<file path="src/rtl/memory_bus_controller.sv">
// Core-side load/store router: splits traffic between a synchronous word RAM and a handshaked peripheral port.
// Optional peripheral timeout is enabled with `define BUS_TIMEOUT_EN.
module memory_bus_controller #(
  parameter logic [31:0] PERIPH_BASE    = 32'h8000_0000,
  parameter int unsigned TIMEOUT_CYCLES = 255
) (
  input  logic        clk,
  input  logic        reset,
  input  logic        core_read,
  input  logic        core_write,
  input  logic [2:0]  core_option,
  input  logic [31:0] core_address,
  input  logic [31:0] core_write_data,
  output logic [31:0] core_read_data,
  output logic        core_response,
  output logic        ram_enable,
  output logic [3:0]  ram_we,
  output logic [29:0] ram_addr,
  output logic [31:0] ram_wdata,
  input  logic [31:0] ram_rdata,
  output logic        periph_read,
  output logic        periph_write,
  output logic [31:0] periph_address,
  output logic [2:0]  periph_option,
  output logic [31:0] periph_wdata,
  input  logic [31:0] periph_rdata,
  input  logic        periph_ack,
  output logic        bus_error
);

  typedef enum logic [1:0] {IDLE, RAM_READ, PERIPH_WAIT, RESPOND} state_t;

  state_t      state, state_next;
  logic [31:0] lat_addr;
  logic [2:0]  lat_opt;
  logic [31:0] lat_data;
  logic        lat_write;
  logic        req;
  logic        is_periph;
  logic        timeout;

  assign req       = core_read | core_write;
  assign is_periph = (core_address >= PERIPH_BASE);

  assign periph_address = lat_addr;
  assign periph_option  = lat_opt;
  assign periph_wdata   = lat_data;

  function automatic logic [3:0] store_lanes(input logic [1:0] opt, input logic [1:0] a);
    case (opt)
      2'd0:    return 4'b0001 << a;
      2'd1:    return 4'b0011 << {a[1], 1'b0};
      default: return 4'b1111;
    endcase
  endfunction

  function automatic logic [31:0] store_data(input logic [1:0] opt, input logic [31:0] d);
    case (opt)
      2'd0:    return {4{d[7:0]}};
      2'd1:    return {2{d[15:0]}};
      default: return d;
    endcase
  endfunction

  function automatic logic [31:0] load_align(input logic [2:0] opt, input logic [1:0] a,
                                             input logic [31:0] w);
    logic [31:0] shifted;
    logic [7:0]  b;
    logic [15:0] h;
    shifted = w >> {a, 3'b000};
    b       = shifted[7:0];
    h       = a[1] ? w[31:16] : w[15:0];
    case (opt)
      3'd0:    return {{24{b[7]}}, b};
      3'd4:    return {24'd0, b};
      3'd1:    return {{16{h[15]}}, h};
      3'd5:    return {16'd0, h};
      default: return w;
    endcase
  endfunction

`ifdef BUS_TIMEOUT_EN
  logic [31:0] wait_count;
  logic        err_flag;

  assign timeout   = (state == PERIPH_WAIT) && !periph_ack && (wait_count == TIMEOUT_CYCLES - 32'd1);
  assign bus_error = (state == RESPOND) && err_flag;

  always_ff @(posedge clk) begin
    if (reset) begin
      wait_count <= '0;
      err_flag   <= 1'b0;
    end else begin
      if (state == IDLE) begin
        wait_count <= '0;
        err_flag   <= 1'b0;
      end else if (state == PERIPH_WAIT) begin
        wait_count <= wait_count + 32'd1;
        if (timeout) err_flag <= 1'b1;
      end
    end
  end
`else
  logic unused_timeout_cfg;

  assign unused_timeout_cfg = ^TIMEOUT_CYCLES;
  assign timeout            = 1'b0;
  assign bus_error          = 1'b0;
`endif

  always_ff @(posedge clk) begin
    if (reset) state <= IDLE;
    else       state <= state_next;
  end

  always_comb begin
    state_next = state;
    case (state)
      IDLE: begin
        if (req) begin
          if (is_periph)       state_next = PERIPH_WAIT;
          else if (core_write) state_next = RESPOND;
          else                 state_next = RAM_READ;
        end
      end
      RAM_READ:    state_next = RESPOND;
      PERIPH_WAIT: if (periph_ack || timeout) state_next = RESPOND;
      RESPOND:     state_next = IDLE;
      default:     state_next = IDLE;
    endcase
  end

  // RAM is addressed straight from the core inputs in the accept cycle so its 1-cycle latency overlaps the FSM step.
  always_comb begin
    ram_enable    = 1'b0;
    ram_we        = '0;
    ram_addr      = '0;
    ram_wdata     = '0;
    periph_read   = 1'b0;
    periph_write  = 1'b0;
    core_response = 1'b0;
    case (state)
      IDLE: begin
        if (req && !is_periph) begin
          ram_enable = 1'b1;
          ram_addr   = core_address[31:2];
          if (core_write) begin
            ram_we    = store_lanes(core_option[1:0], core_address[1:0]);
            ram_wdata = store_data(core_option[1:0], core_write_data);
          end
        end
      end
      PERIPH_WAIT: begin
        periph_read  = !lat_write;
        periph_write = lat_write;
      end
      RESPOND: core_response = 1'b1;
      default: ;
    endcase
  end

  always_ff @(posedge clk) begin
    if (reset) begin
      lat_addr       <= '0;
      lat_opt        <= '0;
      lat_data       <= '0;
      lat_write      <= 1'b0;
      core_read_data <= '0;
    end else begin
      case (state)
        IDLE: begin
          if (req) begin
            lat_addr  <= core_address;
            lat_opt   <= core_option;
            lat_data  <= core_write_data;
            lat_write <= core_write;
          end
        end
        RAM_READ: core_read_data <= load_align(lat_opt, lat_addr[1:0], ram_rdata);
        PERIPH_WAIT: begin
          if (periph_ack) begin
            if (!lat_write) core_read_data <= periph_rdata;
          end else if (timeout) begin
            core_read_data <= '1;
          end
        end
        default: ;
      endcase
    end
  end

endmodule

</file>
<file path="config.mk">
export PLATFORM = asap7
export DESIGN_NAME = memory_bus_controller
export DESIGN_NICKNAME = d
export VERILOG_FILES = /design/src/rtl/memory_bus_controller.sv
export SDC_FILE = /design/constraint.sdc
export NUM_CORES = 1
export LEC_CHECK = 0
export ABC_AREA = 1
export BUFFER_PORTS_ARGS = -buffer_cell BUFx2_ASAP7_75t_R
export CORE_ASPECT_RATIO = 0.6
export CORE_MARGIN = 1
export CORE_UTILIZATION = 50
export CORNER = WC
export CTS_CLUSTER_SIZE = 10
export DETAILED_ROUTE_END_ITERATION = 8
export PLACE_DENSITY = 0.82
export SLEW_MARGIN = 20
export SYNTH_ARGS = -nofsm -noshare
export SYNTH_HDL_FRONTEND = slang
export SYNTH_SLANG_ARGS = --single-unit
</file>
<file path="constraint.sdc">
# times in ps, capacitances in fF
create_clock -name clk -period 728 [get_ports clk]
set_input_delay 72.8 -clock clk [delete_from_list [all_inputs] [get_ports clk]]
set_output_delay 72.8 -clock clk [all_outputs]
set_load 0.5 [all_outputs]
</file>
<file path="asap7_excerpts/config.mk">
# Some lines of asap7/config.mk
# A value set with ?= is a default, which the design's own settings replace.
export DONT_USE_CELLS          = *x1p*_ASAP7* *xp*_ASAP7*
export DONT_USE_CELLS          += SDF* ICG*
export PLACE_DENSITY ?= 0.60
export MIN_ROUTING_LAYER       ?= M2
export MIN_CLK_ROUTING_LAYER   ?= M4
export MAX_ROUTING_LAYER       ?= M7
</file>
<file path="asap7_excerpts/tech.lef">
# Some lines of asap7/lef/asap7_tech_1x_201209.lef
LAYER M2
  TYPE ROUTING ;
  DIRECTION HORIZONTAL ;
  WIDTH 0.018 ;
  PITCH 0.045 0.036 ;
END M2
LAYER M3
  TYPE ROUTING ;
  DIRECTION VERTICAL ;
  PITCH 0.036 ;
  WIDTH 0.018 ;
END M3
LAYER M4
  TYPE ROUTING ;
  DIRECTION HORIZONTAL ;
  PITCH 0.048 ;
  WIDTH 0.024 ;
END M4
LAYER M5
  TYPE ROUTING ;
  DIRECTION VERTICAL ;
  PITCH 0.048 ;
  WIDTH 0.024 ;
END M5
LAYER M6
  TYPE ROUTING ;
  DIRECTION HORIZONTAL ;
  PITCH 0.064 ;
  WIDTH 0.032 ;
END M6
LAYER M7
  TYPE ROUTING ;
  DIRECTION VERTICAL ;
  PITCH 0.064 ;
  WIDTH 0.032 ;
  TYPE ROUTING ;
  DIRECTION VERTICAL ;
END M7
# Some lines of asap7/lef/asap7sc7p5t_28_R_1x_220121a.lef
SITE asap7sc7p5t
  CLASS CORE ;
  SIZE 0.054 BY 0.270 ;
END asap7sc7p5t
</file>
<file path="asap7_excerpts/setRC.tcl">
# Some lines of asap7/setRC.tcl
# Resistance in kohm and capacitance in fF, per um of wire. Final timing uses extracted values instead.
set_layer_rc -layer M2 -resistance 4.62311E-02 -capacitance 1.84542E-01
set_layer_rc -layer M3 -resistance 3.63251E-02 -capacitance 1.53955E-01
set_layer_rc -layer M4 -resistance 2.03083E-02 -capacitance 1.89434E-01
set_layer_rc -layer M5 -resistance 1.93005E-02 -capacitance 1.71593E-01
set_layer_rc -layer M6 -resistance 1.18619E-02 -capacitance 1.76146E-01
set_layer_rc -layer M7 -resistance 1.25311E-02 -capacitance 1.47030E-01
set_wire_rc -signal -resistance 3.23151E-02 -capacitance 1.73323E-01
set_wire_rc -clock -resistance 5.13971E-02 -capacitance 1.44549E-01
</file>
<file path="asap7_excerpts/cells.lib">
/* Excerpt of the cell library that the flow read, with its values unchanged. It holds, for a
   selection of cell families, the type with the most instances after synthesis (run 1). It also
   covers part of the worst setup path after layout (run 1). Some of that path's arcs have their
   delay table, with only the index points near the path's slews and loads. Further tables are
   examples, with their first few index points only. Units and nominal conditions, the same in each
   file, are given once. Other cells, attributes and tables are omitted. */
/* asap7/lib/NLDM/asap7sc7p5t_INVBUF_RVT_SS_nldm_220122.lib.gz */
library (asap7sc7p5t_INVBUF_RVT_SS_nldm_211120) {
  delay_model : table_lookup;
  capacitive_load_unit (1,ff);
  leakage_power_unit : "1pW";
  time_unit : "1ps";
  voltage_unit : "1V";
  input_threshold_pct_fall : 50;
  input_threshold_pct_rise : 50;
  nom_temperature : 100;
  nom_voltage : 0.63;
  output_threshold_pct_fall : 50;
  output_threshold_pct_rise : 50;
  slew_lower_threshold_pct_fall : 10;
  slew_lower_threshold_pct_rise : 10;
  slew_upper_threshold_pct_fall : 90;
  slew_upper_threshold_pct_rise : 90;
  operating_conditions (PVT_0P63V_100C) {
    process : 1;
    temperature : 100;
    voltage : 0.63;
  }
  lu_table_template (delay_template_7x7_x1) {
    variable_1 : input_net_transition;
    variable_2 : total_output_net_capacitance;
  }
  cell (INVx1_ASAP7_75t_R) {
    area : 0.04374;
    leakage_power () {
      value : 707.158;
    }
    pin (Y) {
      direction : output;
      function : "!A";
    }
    pin (A) {
      direction : input;
      capacitance : 0.578766;
      rise_capacitance : 0.578766;
      fall_capacitance : 0.578112;
    }
  }
  cell (INVx2_ASAP7_75t_R) {
    area : 0.05832;
    pin (Y) {
      direction : output;
      function : "!A";
      timing () {
        related_pin : "A";
        timing_sense : negative_unate;
        timing_type : combinational;
        cell_fall (delay_template_7x7_x1) {
          index_1 ("40, 80");
          index_2 ("1.44, 2.88");
          values ( \
            "17.0873, 22.8326", \
            "23.0666, 31.2309" \
          );
        }
      }
    }
    pin (A) {
      direction : input;
      capacitance : 1.10936;
      rise_capacitance : 1.10936;
      fall_capacitance : 1.10765;
    }
  }
}
/* asap7/lib/NLDM/asap7sc7p5t_OA_RVT_SS_nldm_211120.lib.gz */
library (asap7sc7p5t_OA_RVT_SS_nldm_211120) {
  power_lut_template (power_template_7x7_x1) {
    variable_1 : input_transition_time;
    variable_2 : total_output_net_capacitance;
  }
  cell (OA21x2_ASAP7_75t_R) {
    area : 0.10206;
    leakage_power () {
      value : 2495.68;
    }
    pin (Y) {
      direction : output;
      function : "(A1 * B) + (A2 * B)";
      internal_power () {
        related_pin : "B";
        when : "(!A1 * A2)";
        rise_power (power_template_7x7_x1) {
          index_1 ("5, 10, 20");
          index_2 ("1.44, 2.88, 5.76");
          values ( \
            "0.137654, 0.143701, 0.149335", \
            "0.135728, 0.141562, 0.147293", \
            "0.132475, 0.137758, 0.143481" \
          );
        }
      }
    }
    pin (A1) {
      direction : input;
      capacitance : 0.513005;
      rise_capacitance : 0.508331;
      fall_capacitance : 0.513005;
    }
    pin (A2) {
      direction : input;
      capacitance : 0.542924;
      rise_capacitance : 0.542924;
      fall_capacitance : 0.542145;
    }
    pin (B) {
      direction : input;
      capacitance : 0.531608;
      rise_capacitance : 0.531608;
      fall_capacitance : 0.525547;
    }
  }
}
/* asap7/lib/NLDM/asap7sc7p5t_SEQ_RVT_SS_nldm_220123.lib */
library (asap7sc7p5t_SEQ_RVT_SS_nldm_220123) {
  lu_table_template (delay_template_7x7) {
    variable_1 : input_net_transition;
    variable_2 : total_output_net_capacitance;
  }
  cell (DFFHQNx1_ASAP7_75t_R) {
    area : 0.2916;
    pin (QN) {
      direction : output;
      function : "IQN";
      timing () {
        related_pin : "CLK";
        timing_sense : non_unate;
        timing_type : rising_edge;
        cell_fall (delay_template_7x7) {
          index_1 ("40, 80, 160");
          index_2 ("1.44, 2.88, 5.76, 11.52");
          values ( \
            "89.5065, 102.591, 121.647, 152.842", \
            "100.137, 113.216, 132.27, 163.476", \
            "115.02, 128.135, 147.19, 178.431" \
          );
        }
      }
    }
    pin (CLK) {
      direction : input;
      capacitance : 0.446638;
      rise_capacitance : 0.446567;
      fall_capacitance : 0.446638;
    }
    pin (D) {
      direction : input;
      capacitance : 0.524726;
      rise_capacitance : 0.524726;
      fall_capacitance : 0.518657;
    }
    ff (IQN,IQNN) {
      clocked_on : "CLK";
      next_state : "!D";
    }
  }
}
/* asap7/lib/NLDM/asap7sc7p5t_SIMPLE_RVT_SS_nldm_211120.lib.gz */
library (asap7sc7p5t_SIMPLE_RVT_SS_nldm_211120) {
  lu_table_template (delay_template_7x7_x1) {
    variable_1 : input_net_transition;
    variable_2 : total_output_net_capacitance;
  }
  power_lut_template (power_template_7x7_x1) {
    variable_1 : input_transition_time;
    variable_2 : total_output_net_capacitance;
  }
  cell (NAND2x1_ASAP7_75t_R) {
    area : 0.08748;
    leakage_power () {
      value : 1019.9;
    }
    pin (Y) {
      direction : output;
      function : "(!A) + (!B)";
      timing () {
        related_pin : "B";
        timing_sense : negative_unate;
        timing_type : combinational;
        cell_rise (delay_template_7x7_x1) {
          index_1 ("20, 40");
          index_2 ("0.72, 1.44, 2.88, 5.76");
          values ( \
            "17.548, 22.3197, 31.8669, 50.5575", \
            "23.1055, 29.3877, 39.2225, 57.8283" \
          );
        }
      }
      internal_power () {
        related_pin : "B";
        rise_power (power_template_7x7_x1) {
          index_1 ("5, 10");
          index_2 ("0.72, 1.44");
          values ( \
            "0.154834, 0.159677", \
            "0.148475, 0.154539" \
          );
        }
      }
    }
    pin (A) {
      direction : input;
      capacitance : 0.924899;
      rise_capacitance : 0.924899;
      fall_capacitance : 0.89242;
    }
    pin (B) {
      direction : input;
      capacitance : 0.924444;
      rise_capacitance : 0.924352;
      fall_capacitance : 0.924444;
    }
  }
  cell (NOR2x1_ASAP7_75t_R) {
    area : 0.08748;
    pin (Y) {
      direction : output;
      function : "(!A * !B)";
      timing () {
        related_pin : "B";
        timing_sense : negative_unate;
        timing_type : combinational;
        cell_fall (delay_template_7x7_x1) {
          index_1 ("20, 40, 80, 160");
          index_2 ("0.72, 1.44");
          values ( \
            "15.4593, 19.281", \
            "20.5977, 25.8017", \
            "27.8939, 35.2207", \
            "38.4387, 48.4326" \
          );
        }
      }
    }
    pin (A) {
      direction : input;
      capacitance : 0.940205;
      rise_capacitance : 0.913092;
      fall_capacitance : 0.940205;
    }
    pin (B) {
      direction : input;
      capacitance : 0.955654;
      rise_capacitance : 0.955654;
      fall_capacitance : 0.953931;
    }
  }
}
</file>
# == After elaboration in Yosys (flattened, before gate mapping) ==
# Index checks and enable logic that the tools add are counted.
# word_totals
regBits,102
in_bits,136
# op_classes
n_eq_ne,10
magnitude_cmp,1
reduce_logical,10
bitwise,1
n_mux,25
n_shift,3
# op_table
operator,count
$mux 32,5
$pmux 32 s2,2
$pmux 32 s4,1
$mux 30,2
$ge 32x32->1 const B,1
$shr 32x5->8,1
$mux 16,1
$mux 4,3
$mux 2,4
$pmux 2 s4,1
$pmux 4 s2,1
$eq 3x3->1 const B,2
$ne 2x2->1 const B,3
$mux 1,5
$eq 2x1->1 const B,2
$eq 2x2->1 const B,2
$logic_not 2->1,2
$reduce_and 2->1,2
$shl 1x2->4 const A,1
$shl 2x2->4 const A,1
$eq 3x1->1 const B,1
$logic_not 3->1,1
$reduce_and 3->1,1
$logic_not 1->1,2
3 further kinds,3

# == Logic depth before layout (Yosys ltp) ==
# Gate-level depths: netlist (run 1).
# depth
word_depth,5
ltp_mapped,10

# == Least setup slack after synthesis (run 1) ==
# Ideal clock, no wire load.
# synth_path
path_type,reg-to-output
from,register state[0]
to,output port ram_addr[10]
t_arrival_ps,342.6
slack_ps,312.6
t_required_ps,655.2
stages_incl_launch_ff,8
n_path_buf,2
cell_sequence,DFFHQNx1 -> NAND2x2 -> INVx2 -> OA21x2 -> BUFx3 -> BUFx4f -> NAND2x1 -> NOR2x1
# synth_via
elab_chain_cells,2
# synth_lines
item,line,text
from (decl),33,"state_t state, state_next;"
from (signal assigned),113,else state <= state_next;
$logic_not 2->1,142,case (state)
$mux 30,142,
to (decl),18,"output logic [29:0] ram_addr,"
# No other way between the ends.

# == Worst setup path after layout (run 1) ==
# layout_path
from,register state[0]
to,output port ram_wdata[15]
# layout_via
elab_chain_cells,2
# layout_lines
item,line,text
$logic_not 2->1,142,
$mux 32,142,
to (decl),19,"output logic [31:0] ram_wdata,"
# No other way between the ends.

# == Use of the excerpt's cells after synthesis (run 1) ==
# synth_cells_by_type
lib_cell,count,area_um2
INVx1,126,5.511
OA21x2,108,11.022
NAND2x1,105,9.185
DFFHQNx1,102,29.743
NOR2x1,40,3.499
INVx2,5,0.292
other types (24),348,36.333
all cells,834,95.586

# == Worst setup path after layout (run 1), arc by arc ==
# With extracted wires. A load is pins plus wire; the timer also models wire resistance, so a delay can differ from the table's value at that load.
# layout_path_start
path_type,reg-to-output
launch_clk_at_ps,96.3
# layout_path_arcs
lib_cell,arc,edge_in_out,wire_delay_in_ps,input_slew_ps,load_cap_fF,arc_delay_ps,out_arrival_ps
DFFHQNx1,CLK->QN,rise->fall,0.0,44.6,5.51,121.1,217.3
NAND2x2,A->Y,fall->rise,0.3,81.5,3.62,47.1,264.7
INVx2,A->Y,rise->fall,0.3,52.3,2.77,24.8,289.9
NAND2x1,B->Y,fall->rise,0.2,26.4,2.12,29.1,319.1
NOR2x1,B->Y,rise->fall,0.1,41.6,0.89,22.1,341.4
BUFx2,A->Y,fall->fall,0.1,39.1,21.04,82.5,424.1
INVx2,A->Y,fall->rise,7.8,126.6,8.67,71.7,503.5
AOI21x1,B->Y,rise->fall,0.5,94.7,0.73,27.8,531.9
BUFx2,A->Y,fall->fall,0.1,30.5,0.73,34.3,566.3
# layout_path_end
t_arrival_ps,566.3
t_required_ps,655.2
slack_ps,88.9

==> out/metrics.csv, run 1 <==
stage,metric,value,unit
grt,GRT Total Usage,0.1214,
floorplanning,Ports,306,
cells_and_area,"most common cell after layout, fill and taps aside",BUFx2,
floorplanning,Initial Util,0.5094,
sta,fin. max-slew vios,0,
critical_path,WP depth,8,
power_and_ir_drop,Design Power,0.4335,mW
clocking,clk sink count,102,
run,Max-Cap Viols,0,
clocking,CTS root buf,BUFx4,
cells_and_area,"commonest non-fill, non-tap cells in the layout","323 x BUFx2, 124 x INVx1, 108 x OA21x2, 105 x NAND2x1, 101 x DFFHQNx1",
cells_and_area,Area Growth Syn to Fin,23.90,%
critical_path,WP data required,655,ps
min_path,HP Class,in -> reg,
yosys,cells after synthesis,834,
min_path,hold_sp,periph_rdata[13],
routing,DRT antenna net count,0,
critical_path,"Max FO, Critical Path",30,
run_status,status,completed,
routing,DRC violations left,0,
floorplanning,Die W,19.85,um
critical_path,worst reg-to-reg setup slack,90,ps
clocking,number of H-tree levels,3,
sta,period utilization,0.8779,
critical_path,"CP delay by family, top",buffers and inverters,
sta,Setup Skew,7.154,ps
clocking,CTS tree,done,
critical_path,Critical Path AT,566,ps
cells_and_area,layout cell share with drive strength beyond 1,0.4552,
floorplanning,Die Area,252.3,um^2
sta,final hold vios,0,
yosys,"Async S/R FF share, synth",0,
placed_design,final RePlAce weighted congestion,0.6142,
critical_path,Worst setup EP type,output pin,
yosys,top post-synthesis cells by area,"DFFHQNx1 31%, OA21x2 12%, AOI21x1 10%",
critical_path,RR Endpoint,core_read_data[19],
critical_path,Setup CP Type,reg -> out,
power_and_ir_drop,Max rail drop VDD,0.001231,V
clocking,post-CTS setup buffer count,0,
sta,slack of the critical path,88.85,ps
yosys,netlist area before placement,95.59,um^2
sta,relative slew slack,0.2513,
routing,vias per cell,6.929,
clocking,Clock transition at path regs,46,ps
yosys,distinct cell type count after synthesis,30,
yosys,"area leader, netlist",DFFHQNx1,
yosys,top-area cell type share of the netlist area,0.3112,
sta,RSZ-0062 raised after global routing,false,
routing,Routed wire per std cell,2.177,um
routing,via count,8273,
clocking,clock tree buffer depth,2,
grt,gr ovfl total,0,
power_and_ir_drop,Pwr Density,3660,nW/um^2
grt,vias in the first global route,7706,
critical_path,Critical R2R Launch,state[1],
grt,first-pass GRT wire length,3.912,mm
clocking,CTS buffer count,9,
sta,setup_tns,0,ps
sta,fmax,1.565,GHz
sta,final setup vio count,0,
min_path,Min-Delay Endpoint,core_read_data[13],
placed_design,dpl hpwl,2.019,mm
routing,final wirelength,2.599,mm
min_path,Hold Crit Depth,3,
critical_path,CP max stage cell,DFFHQNx1,
critical_path,critical-path cell list,NAND2x2 > INVx2 > NAND2x1 > NOR2x1 > BUFx2 > INVx2 > AOI21x1 > BUFx2,
yosys,synth warn,1,
critical_path,max incr delay on CP,121,ps
placed_design,pre-CTS setup slack,108.3,ps
cells_and_area,Antenna Cells,0,
critical_path,Critical Path Source Type,flop,
placed_design,# port buffers,303,
clocking,post-CTS sizing,0,
yosys,syn avg cell area,0.1146,um^2
cells_and_area,nets@finish,1247,
power_and_ir_drop,Leak,1497,nW
routing,router iterations before antenna repair,4,
sta,Final min period,639.1,ps
clocking,Clock Latency Late Sink,98,ps
yosys,post-synthesis sequential area ratio,0.3112,
sta,Slew @ Worst Pin,239.6,ps
yosys,most common flop cell mapped by yosys,DFFHQNx1,
cells_and_area,Filler Cell Count,1024,
floorplanning,Rows,39,
routing,DR iter-0 viols,164,
grt,pin count of the biggest net entering global routing,68,
floorplanning,Die Y,12.71,um
yosys,Yosys reg bits,102,
floorplanning,Core Region,187.6,um^2
critical_path,CP bufs+invs,4,
critical_path,R2R cell count,8,
-- worst max-delay path by stage --
stage             start                 end  slack, ps
6_report       state[0]       ram_wdata[15]         89
5_1_grt        state[0]        ram_wdata[9]         57
4_1_cts        state[0]       ram_wdata[15]         85
3_5_place_dp   state[1]  core_read_data[19]        108
3_3_place_gp   state[1]  core_read_data[14]        120
2_1_floorplan  state[0]        ram_addr[10]        313
-- power breakdown --
part	internal (mW)	switching, mW	total (mW)
clock network	0.0368	0.0449	0.0818
registers	0.159	0.00926	0.169
logic	0.0834	0.0983	0.183
total	0.280	0.152	0.434
-- registers in the layout, summed over array words and instances (netlist names) --
register	flops
periph_option	3
lat_write	1
periph_address	32
state	2
core_read_data	32
periph_wdata	32
-- logic make-up after synthesis --
group                  Yosys count  share of synthesized area
DFF                            102                     0.3112
other                            1                  0.0004576
and+or+nand+nor                226                     0.2119
buffers and inverters          199                     0.1318
AOI/OAI and AO/OA              306                     0.3447
-- Yosys cell counts (all sizes together) (2+ instances only) --
cell and n:
AND2 33, AND3 10, AO21 55, AO22 6
AOI21 86, AOI22 12, BUF 64, DFFHQN 102
INV 135, NAND2 110, NOR2 43, OA21 108
OA211 2, OAI21 37, OR3 29
-- area by class of cell --
class                   instances  area, um^2  share of cell area
flip-flops and latches        102       29.76              0.2513
inverters                     135       6.211             0.05244
tie cells                       2     0.08748           0.0007386
multi-input cells             532       53.20              0.4492
well taps                      78       2.274             0.01920
clock inverters                 3      0.2770            0.002339
clock buffers                  13       1.706             0.01440
repair buffers                329       24.92              0.2104
-- worst register-to-register path, delay by kind of cell, from the launching register on --
family	cells	stage delay, ps
simple gates	2	140
compound gates	3	130
flops	1	99
buf+inv	3	247
-- stage by stage --
| stage | std cells | utilization | hold slack, ps | area, um^2 |
|---|---|---|---|---|
| finish | 1194 | 0.6312 | 4.998 | 118.4 |
| global route | 1194 | 0.6312 | 0.06496 | 118.4 |
| CTS | 1176 | 0.6198 | 1.850 | 116.3 |
| detailed placement | 1160 | 0.6092 | 98.16 | 114.3 |
| global placement | 1160 | 0.6092 | 98.71 | 114.3 |
| floorplan | 835 | - | 85.28 | 95.63 |
-- routing by layer --
metal,global-route usage,share of wire,routed length (um),vias up
M1,-,-,-,3224
M2,0.2922,0.37,957,4199
M3,0.1970,0.40,1028,697
M4,0.08056,0.19,493,153
M5,0.03570,0.046,119,0
M6,0,0,0,0
M7,0,0,0,-
-- timing repair --
item	4_1_cts	5_1_grt
hold buffers	0	14
hold endpoints to repair	0	14
setup endpoints to repair	0	0
Note: power is estimated with default switching activity, not from simulation.
==> run 2, diff against run 1 <==
==> constraint.sdc (replaced) <==
# times in ps, capacitances in fF
create_clock -name clk -period 728 [get_ports clk]
set_input_delay 145.6 -clock clk [delete_from_list [all_inputs] [get_ports clk]]
set_output_delay 145.6 -clock clk [all_outputs]
set_load 0.5 [all_outputs]
==> out/metrics.csv, run 2 (synthesis results as in run 1) <==
stage,metric,value,unit
power_and_ir_drop,Pwr Density,3605,nW/um^2
grt,vias in the first global route,7745,
min_path,Hold Crit Depth,2,
routing,vias per cell,6.963,
critical_path,RR Endpoint,core_read_data[9],
run,Max-Cap Viols,0,
clocking,hold_buf cts,0,
min_path,Min-Delay Endpoint,periph_wdata[20],
clocking,number of H-tree levels,3,
cells_and_area,layout cell share with drive strength beyond 1,0.4488,
power_and_ir_drop,Design Power,0.4233,mW
clocking,Clock transition at path regs,52,ps
routing,wire length on M2,929,um
floorplanning,Die Area,252.3,um^2
floorplanning,Die Y,12.71,um
routing,DR iter-0 viols,212,
sta,final hold vios,0,
power_and_ir_drop,Max rail drop VDD,0.001387,V
critical_path,R2R cell count,8,
critical_path,"Max FO, Critical Path",30,
cells_and_area,Filler Cell Count,1109,
grt,gr ovfl total,0,
cells_and_area,Storage cell area,29.76,um^2
critical_path,Critical Path Source Type,flop,
clocking,clock tree buffer depth,2,
cells_and_area,"most common cell after layout, fill and taps aside",BUFx2,
sta,final setup vio count,0,
critical_path,Critical Path AT,544,ps
clocking,CTS tree,done,
cells_and_area,fin cells,1181,
floorplanning,Ports,306,
clocking,clk sink count,102,
floorplanning,Initial Util,0.5094,
sta,Final min period,690.1,ps
critical_path,WP data required,582,ps
routing,M3 WL,981,um
cells_and_area,Area Growth Syn to Fin,22.83,%
floorplanning,Rows,39,
sta,setup_tns,0,ps
grt,pin count of the biggest net entering global routing,68,
placed_design,dpl hpwl,2.030,mm
clocking,CTS buffer count,9,
routing,DRC violations left,0,
grt,first-pass GRT wire length,3.890,mm
sta,relative slew slack,0.2387,
placed_design,final RePlAce weighted congestion,0.6065,
cells_and_area,"commonest non-fill, non-tap cells in the layout","310 x BUFx2, 124 x INVx1, 108 x OA21x2, 105 x NAND2x1, 101 x DFFHQNx1",
routing,router iterations before antenna repair,3,
sta,fin. max-slew vios,0,
sta,fmax,1.449,GHz
floorplanning,Die W,19.85,um
critical_path,Setup CP Type,reg -> out,
min_path,HP Class,in -> reg,
placed_design,pre-CTS setup slack,128.1,ps
grt,GRT Total Usage,0.1203,
sta,slack of the critical path,37.92,ps
cells_and_area,Final Core Density,0.6257,
routing,final wirelength,2.551,mm
critical_path,worst reg-to-reg setup slack,191,ps
placed_design,DP Area,114.6,um^2
placed_design,DP Cell Count,1163,
sta,period utilization,0.9479,
routing,WL M4,521,um
cells_and_area,area of the multi-input gates,53.20,um^2
power_and_ir_drop,Leak,1468,nW
placed_design,# port buffers,303,
routing,Routed wire per std cell,2.160,um
cells_and_area,Final Cell Area,117.4,um^2
clocking,CTS root buf,BUFx4,
routing,DRT antenna net count,0,
sta,minimum hold slack,74.39,ps
sta,Slew @ Worst Pin,243.6,ps
critical_path,Critical R2R Launch,state[1],
critical_path,Worst setup EP type,output pin,
routing,via count,8223,
floorplanning,Core Region,187.6,um^2
cells_and_area,Antenna Cells,0,
min_path,hold_sp,core_write_data[20],
clocking,Clock Latency Late Sink,100,ps
sta,Setup Skew,8.592,ps
sta,RSZ-0062 raised after global routing,false,
run_status,status,completed,
cells_and_area,nets@finish,1234,
run 2: changes by cell type in the layout (fill, tap and decap cells not counted):
cell	change
BUFx10	+2
BUFx12f	-3
BUFx16f	-1
BUFx2	-13
BUFx24	-1
BUFx5	+1
CKINVDCx5p33	+2
CKINVDCx6p67	+1
INVx2	-1
INVx5	-1
INVx6	+1
run 2: critical path, cell delays in order (launching register included):
cell	delay, ps
DFFHQNx1	122
NAND2x2	46
INVx2	24
NAND2x1	29
NOR2x1	21
BUFx2	77
INVx3	58
AOI21x1	26
BUFx2	33
run 2: how the worst max path moves through the flow:
stage                               from            end  slack, ps
after global routing            state[0]  ram_wdata[15]          8
after floorplan                 state[0]   ram_addr[10]        240
final                           state[0]  ram_wdata[15]         38
after CTS                       state[0]  ram_wdata[15]         24
after global placement    core_option[0]  ram_wdata[27]        141
after detailed placement  core_option[0]  ram_wdata[26]        128
run 2: final cells by class:
class                      count  share of cell area
sequential                   102              0.2534
clock buffer                  11             0.01018
multi-input combinational    532              0.4531
tie                            2           0.0007451
tap                           78             0.01937
inverter                     135             0.05302
clock inverter                 5             0.01031
timing repair buffer         316              0.1998
run 2: timing repair:
action                     4_1_cts  5_1_grt
gates resized for setup          0        1
setup endpoints to repair        0        7
setup buffers                    0        0
run 2: report_power, final:
part | switching (mW) | internal, mW
clock | 0.0478 | 0.0276
sequential | 0.00829 | 0.159
combinational | 0.0980 | 0.0809
total | 0.154 | 0.268
run 2: routing by layer:
metal / GRT usage / vias to the layer above
M7: 0 / -
M1: - / 3198
M4: 0.08759 / 150
M6: 0 / 0
M3: 0.1952 / 704
M2: 0.2840 / 4169
M5: 0.03341 / 2
==> run 3, diff against run 2 <==
--- a/config.mk
+++ b/config.mk
@@ -5,7 +5,6 @@
 export SDC_FILE = /design/constraint.sdc
 export NUM_CORES = 1
 export LEC_CHECK = 0
-export ABC_AREA = 1
 export BUFFER_PORTS_ARGS = -buffer_cell BUFx2_ASAP7_75t_R
 export CORE_ASPECT_RATIO = 0.6
 export CORE_MARGIN = 1
==> out/metrics.csv, run 3 <==
stage,metric,value,unit
grt,first-pass GRT wire length,3.874,mm
critical_path,Critical Path Source Type,flop,
yosys,post-synthesis sequential area ratio,0.3093,
run_status,status,completed,
cells_and_area,Antenna Cells,0,
routing,DR iter-0 viols,192,
floorplanning,Initial Util,0.5109,
routing,wire length on M2,1.016,mm
yosys,syn avg cell area,0.1152,um^2
clocking,CTS buffer count,9,
grt,gr ovfl total,0,
clocking,CTS root buf,BUFx4,
cells_and_area,"commonest non-fill, non-tap cells in the layout","313 x BUFx2, 129 x AO21x1, 103 x INVx1, 102 x DFFHQNx1, 92 x OA211x2",
placed_design,DP Area,108.4,um^2
routing,DRC violations left,0,
sta,RSZ-0062 raised after global routing,false,
sta,final setup vio count,0,
floorplanning,Die W,19.90,um
sta,fmax,1.460,GHz
yosys,cells after synthesis,835,
cells_and_area,Final Cell Area,110.9,um^2
yosys,"Async S/R FF share, synth",0,
yosys,Yosys reg bits,102,
routing,final wirelength,2.613,mm
routing,WL M4,515,um
yosys,"area leader, netlist",DFFHQNx1,
yosys,top-area cell type share of the netlist area,0.3093,
sta,setup_tns,0,ps
sta,Setup Skew,7.272,ps
clocking,Clock transition at path regs,46,ps
placed_design,dpl hpwl,2.000,mm
sta,Slew @ Worst Pin,239.6,ps
floorplanning,Die Y,12.74,um
yosys,most common flop cell mapped by yosys,DFFHQNx1,
cells_and_area,Area Growth Syn to Fin,15.31,%
grt,pin count of the biggest net entering global routing,68,
min_path,HP Class,reg -> reg,
placed_design,# port buffers,303,
power_and_ir_drop,Pwr Density,3399,nW/um^2
critical_path,Worst setup EP type,output pin,
sta,relative slew slack,0.2512,
grt,GRT Total Usage,0.1198,
yosys,commonest cells in the netlist,"150 x BUFx2, 129 x AO21x1, 104 x INVx1, 102 x DFFHQNx1, 92 x OA211x2",
yosys,top post-synthesis cells by area,"DFFHQNx1 31%, AO21x1 12%, BUFx2 11%",
routing,via count,8258,
cells_and_area,"most common cell after layout, fill and taps aside",BUFx2,
clocking,clock tree buffer depth,2,
routing,vias per cell,7.653,
run,Max-Cap Viols,0,
floorplanning,Die Area,253.6,um^2
critical_path,Setup CP Type,reg -> out,
cells_and_area,Final Core Density,0.5891,
power_and_ir_drop,Design Power,0.3769,mW
critical_path,Critical Path AT,539,ps
clocking,number of H-tree levels,3,
cells_and_area,nets@finish,1133,
cells_and_area,layout cell share with drive strength beyond 1,0.5714,
floorplanning,Core Region,188.2,um^2
placed_design,DP Cell Count,1060,
clocking,clk sink count,102,
yosys,distinct cell type count after synthesis,32,
sta,Final min period,684.9,ps
grt,vias in the first global route,7352,
clocking,post-CTS sizing,0,
yosys,top-count cell post-synth,BUFx2,
sta,fin. max-slew vios,0,
sta,final hold vios,0,
routing,Routed wire per std cell,2.422,um
routing,M3 WL,969,um
critical_path,WP data required,582,ps
critical_path,"Max FO, Critical Path",36,
yosys,netlist area before placement,96.16,um^2
placed_design,final RePlAce weighted congestion,0.6120,
power_and_ir_drop,Leak,1429,nW
clocking,post-CTS setup buffer count,0,
floorplanning,Ports,306,
routing,DRT antenna net count,0,
sta,period utilization,0.9408,
clocking,hold_buf cts,0,
power_and_ir_drop,Max rail drop VDD,0.001319,V
clocking,CTS tree,done,
floorplanning,Rows,39,
clocking,Clock Latency Late Sink,97,ps
cells_and_area,fin cells,1079,
yosys,synth warn,1,
routing,router iterations before antenna repair,5,
[run 3: cell types whose count changed in the layout (fill, tap and decap cells not counted), moves of 36 or more]
cell     delta
AND2x2     +51
AOI21x1    -76
OA21x2     -91
OA211x2    +90
AO21x1     +74
NAND2x1   -100
OAI21x1    -36
[run 3: layout make-up]
class	instances	area, um^2
clock buffers	11	1.239
clock inverters	4	0.3645
fillers	1060	77.33
inverters	107	4.768
multi-input cells	456	48.54
flip-flops and latches	102	29.74
well taps	78	2.274
tie cells	2	0.08748
repair buffers	319	23.87
[run 3: metrics by stage]
step	setup slack (ps)	hold WS (ps)
after floorplan	191.1	74.40
after global placement	129.7	76.55
after detailed placement	126.7	77.02
after CTS	46.76	70.60
after global routing	19.03	66.84
final	43.08	76.45
[run 3: logic make-up (layout without fill, tap and decap cells)]
logic type             after synthesis  in the layout  synth area share
buffers and inverters              276            441            0.1854
AOI/OAI and AO/OA                  316            316            0.3757
and+or+nand+nor                    140            140            0.1290
other                                1              2         0.0004549
DFF                                102            102            0.3093
[run 3: path summary, 6_finish.rpt]
check                          start                 end  slack [ps]  depth (start not counted)
hold / removal    core_read_data[13]  core_read_data[13]          76                          1
setup / recovery            state[0]       ram_wdata[29]          43                          5
setup reg to reg   periph_address[1]  core_read_data[17]         166                          5
hold reg to reg   core_read_data[13]  core_read_data[13]          76                          1
[run 3: layer usage]
metal | vias up | share of wire | GRT usage
M7 | - | 0 | 0
M6 | 0 | 0 | 0
M5 | 0 | 0.042 | 0.03199
M4 | 156 | 0.20 | 0.07119
M3 | 806 | 0.37 | 0.1813
M2 | 4206 | 0.39 | 0.3136
M1 | 3090 | - | -
[run 3: worst max-delay path, cell delays in order, from the launching register on]
cell and delay, ps:
DFFHQNx1 131, AND2x2 65, AND3x1 30, BUFx2 75, OA211x2 94, BUFx2 33
[run 3: power breakdown]
group	internal [mW]	switching (mW)	total [mW]
sequential	0.153	0.00674	0.160
clock	0.0265	0.0446	0.0711
combinational	0.0789	0.0655	0.146
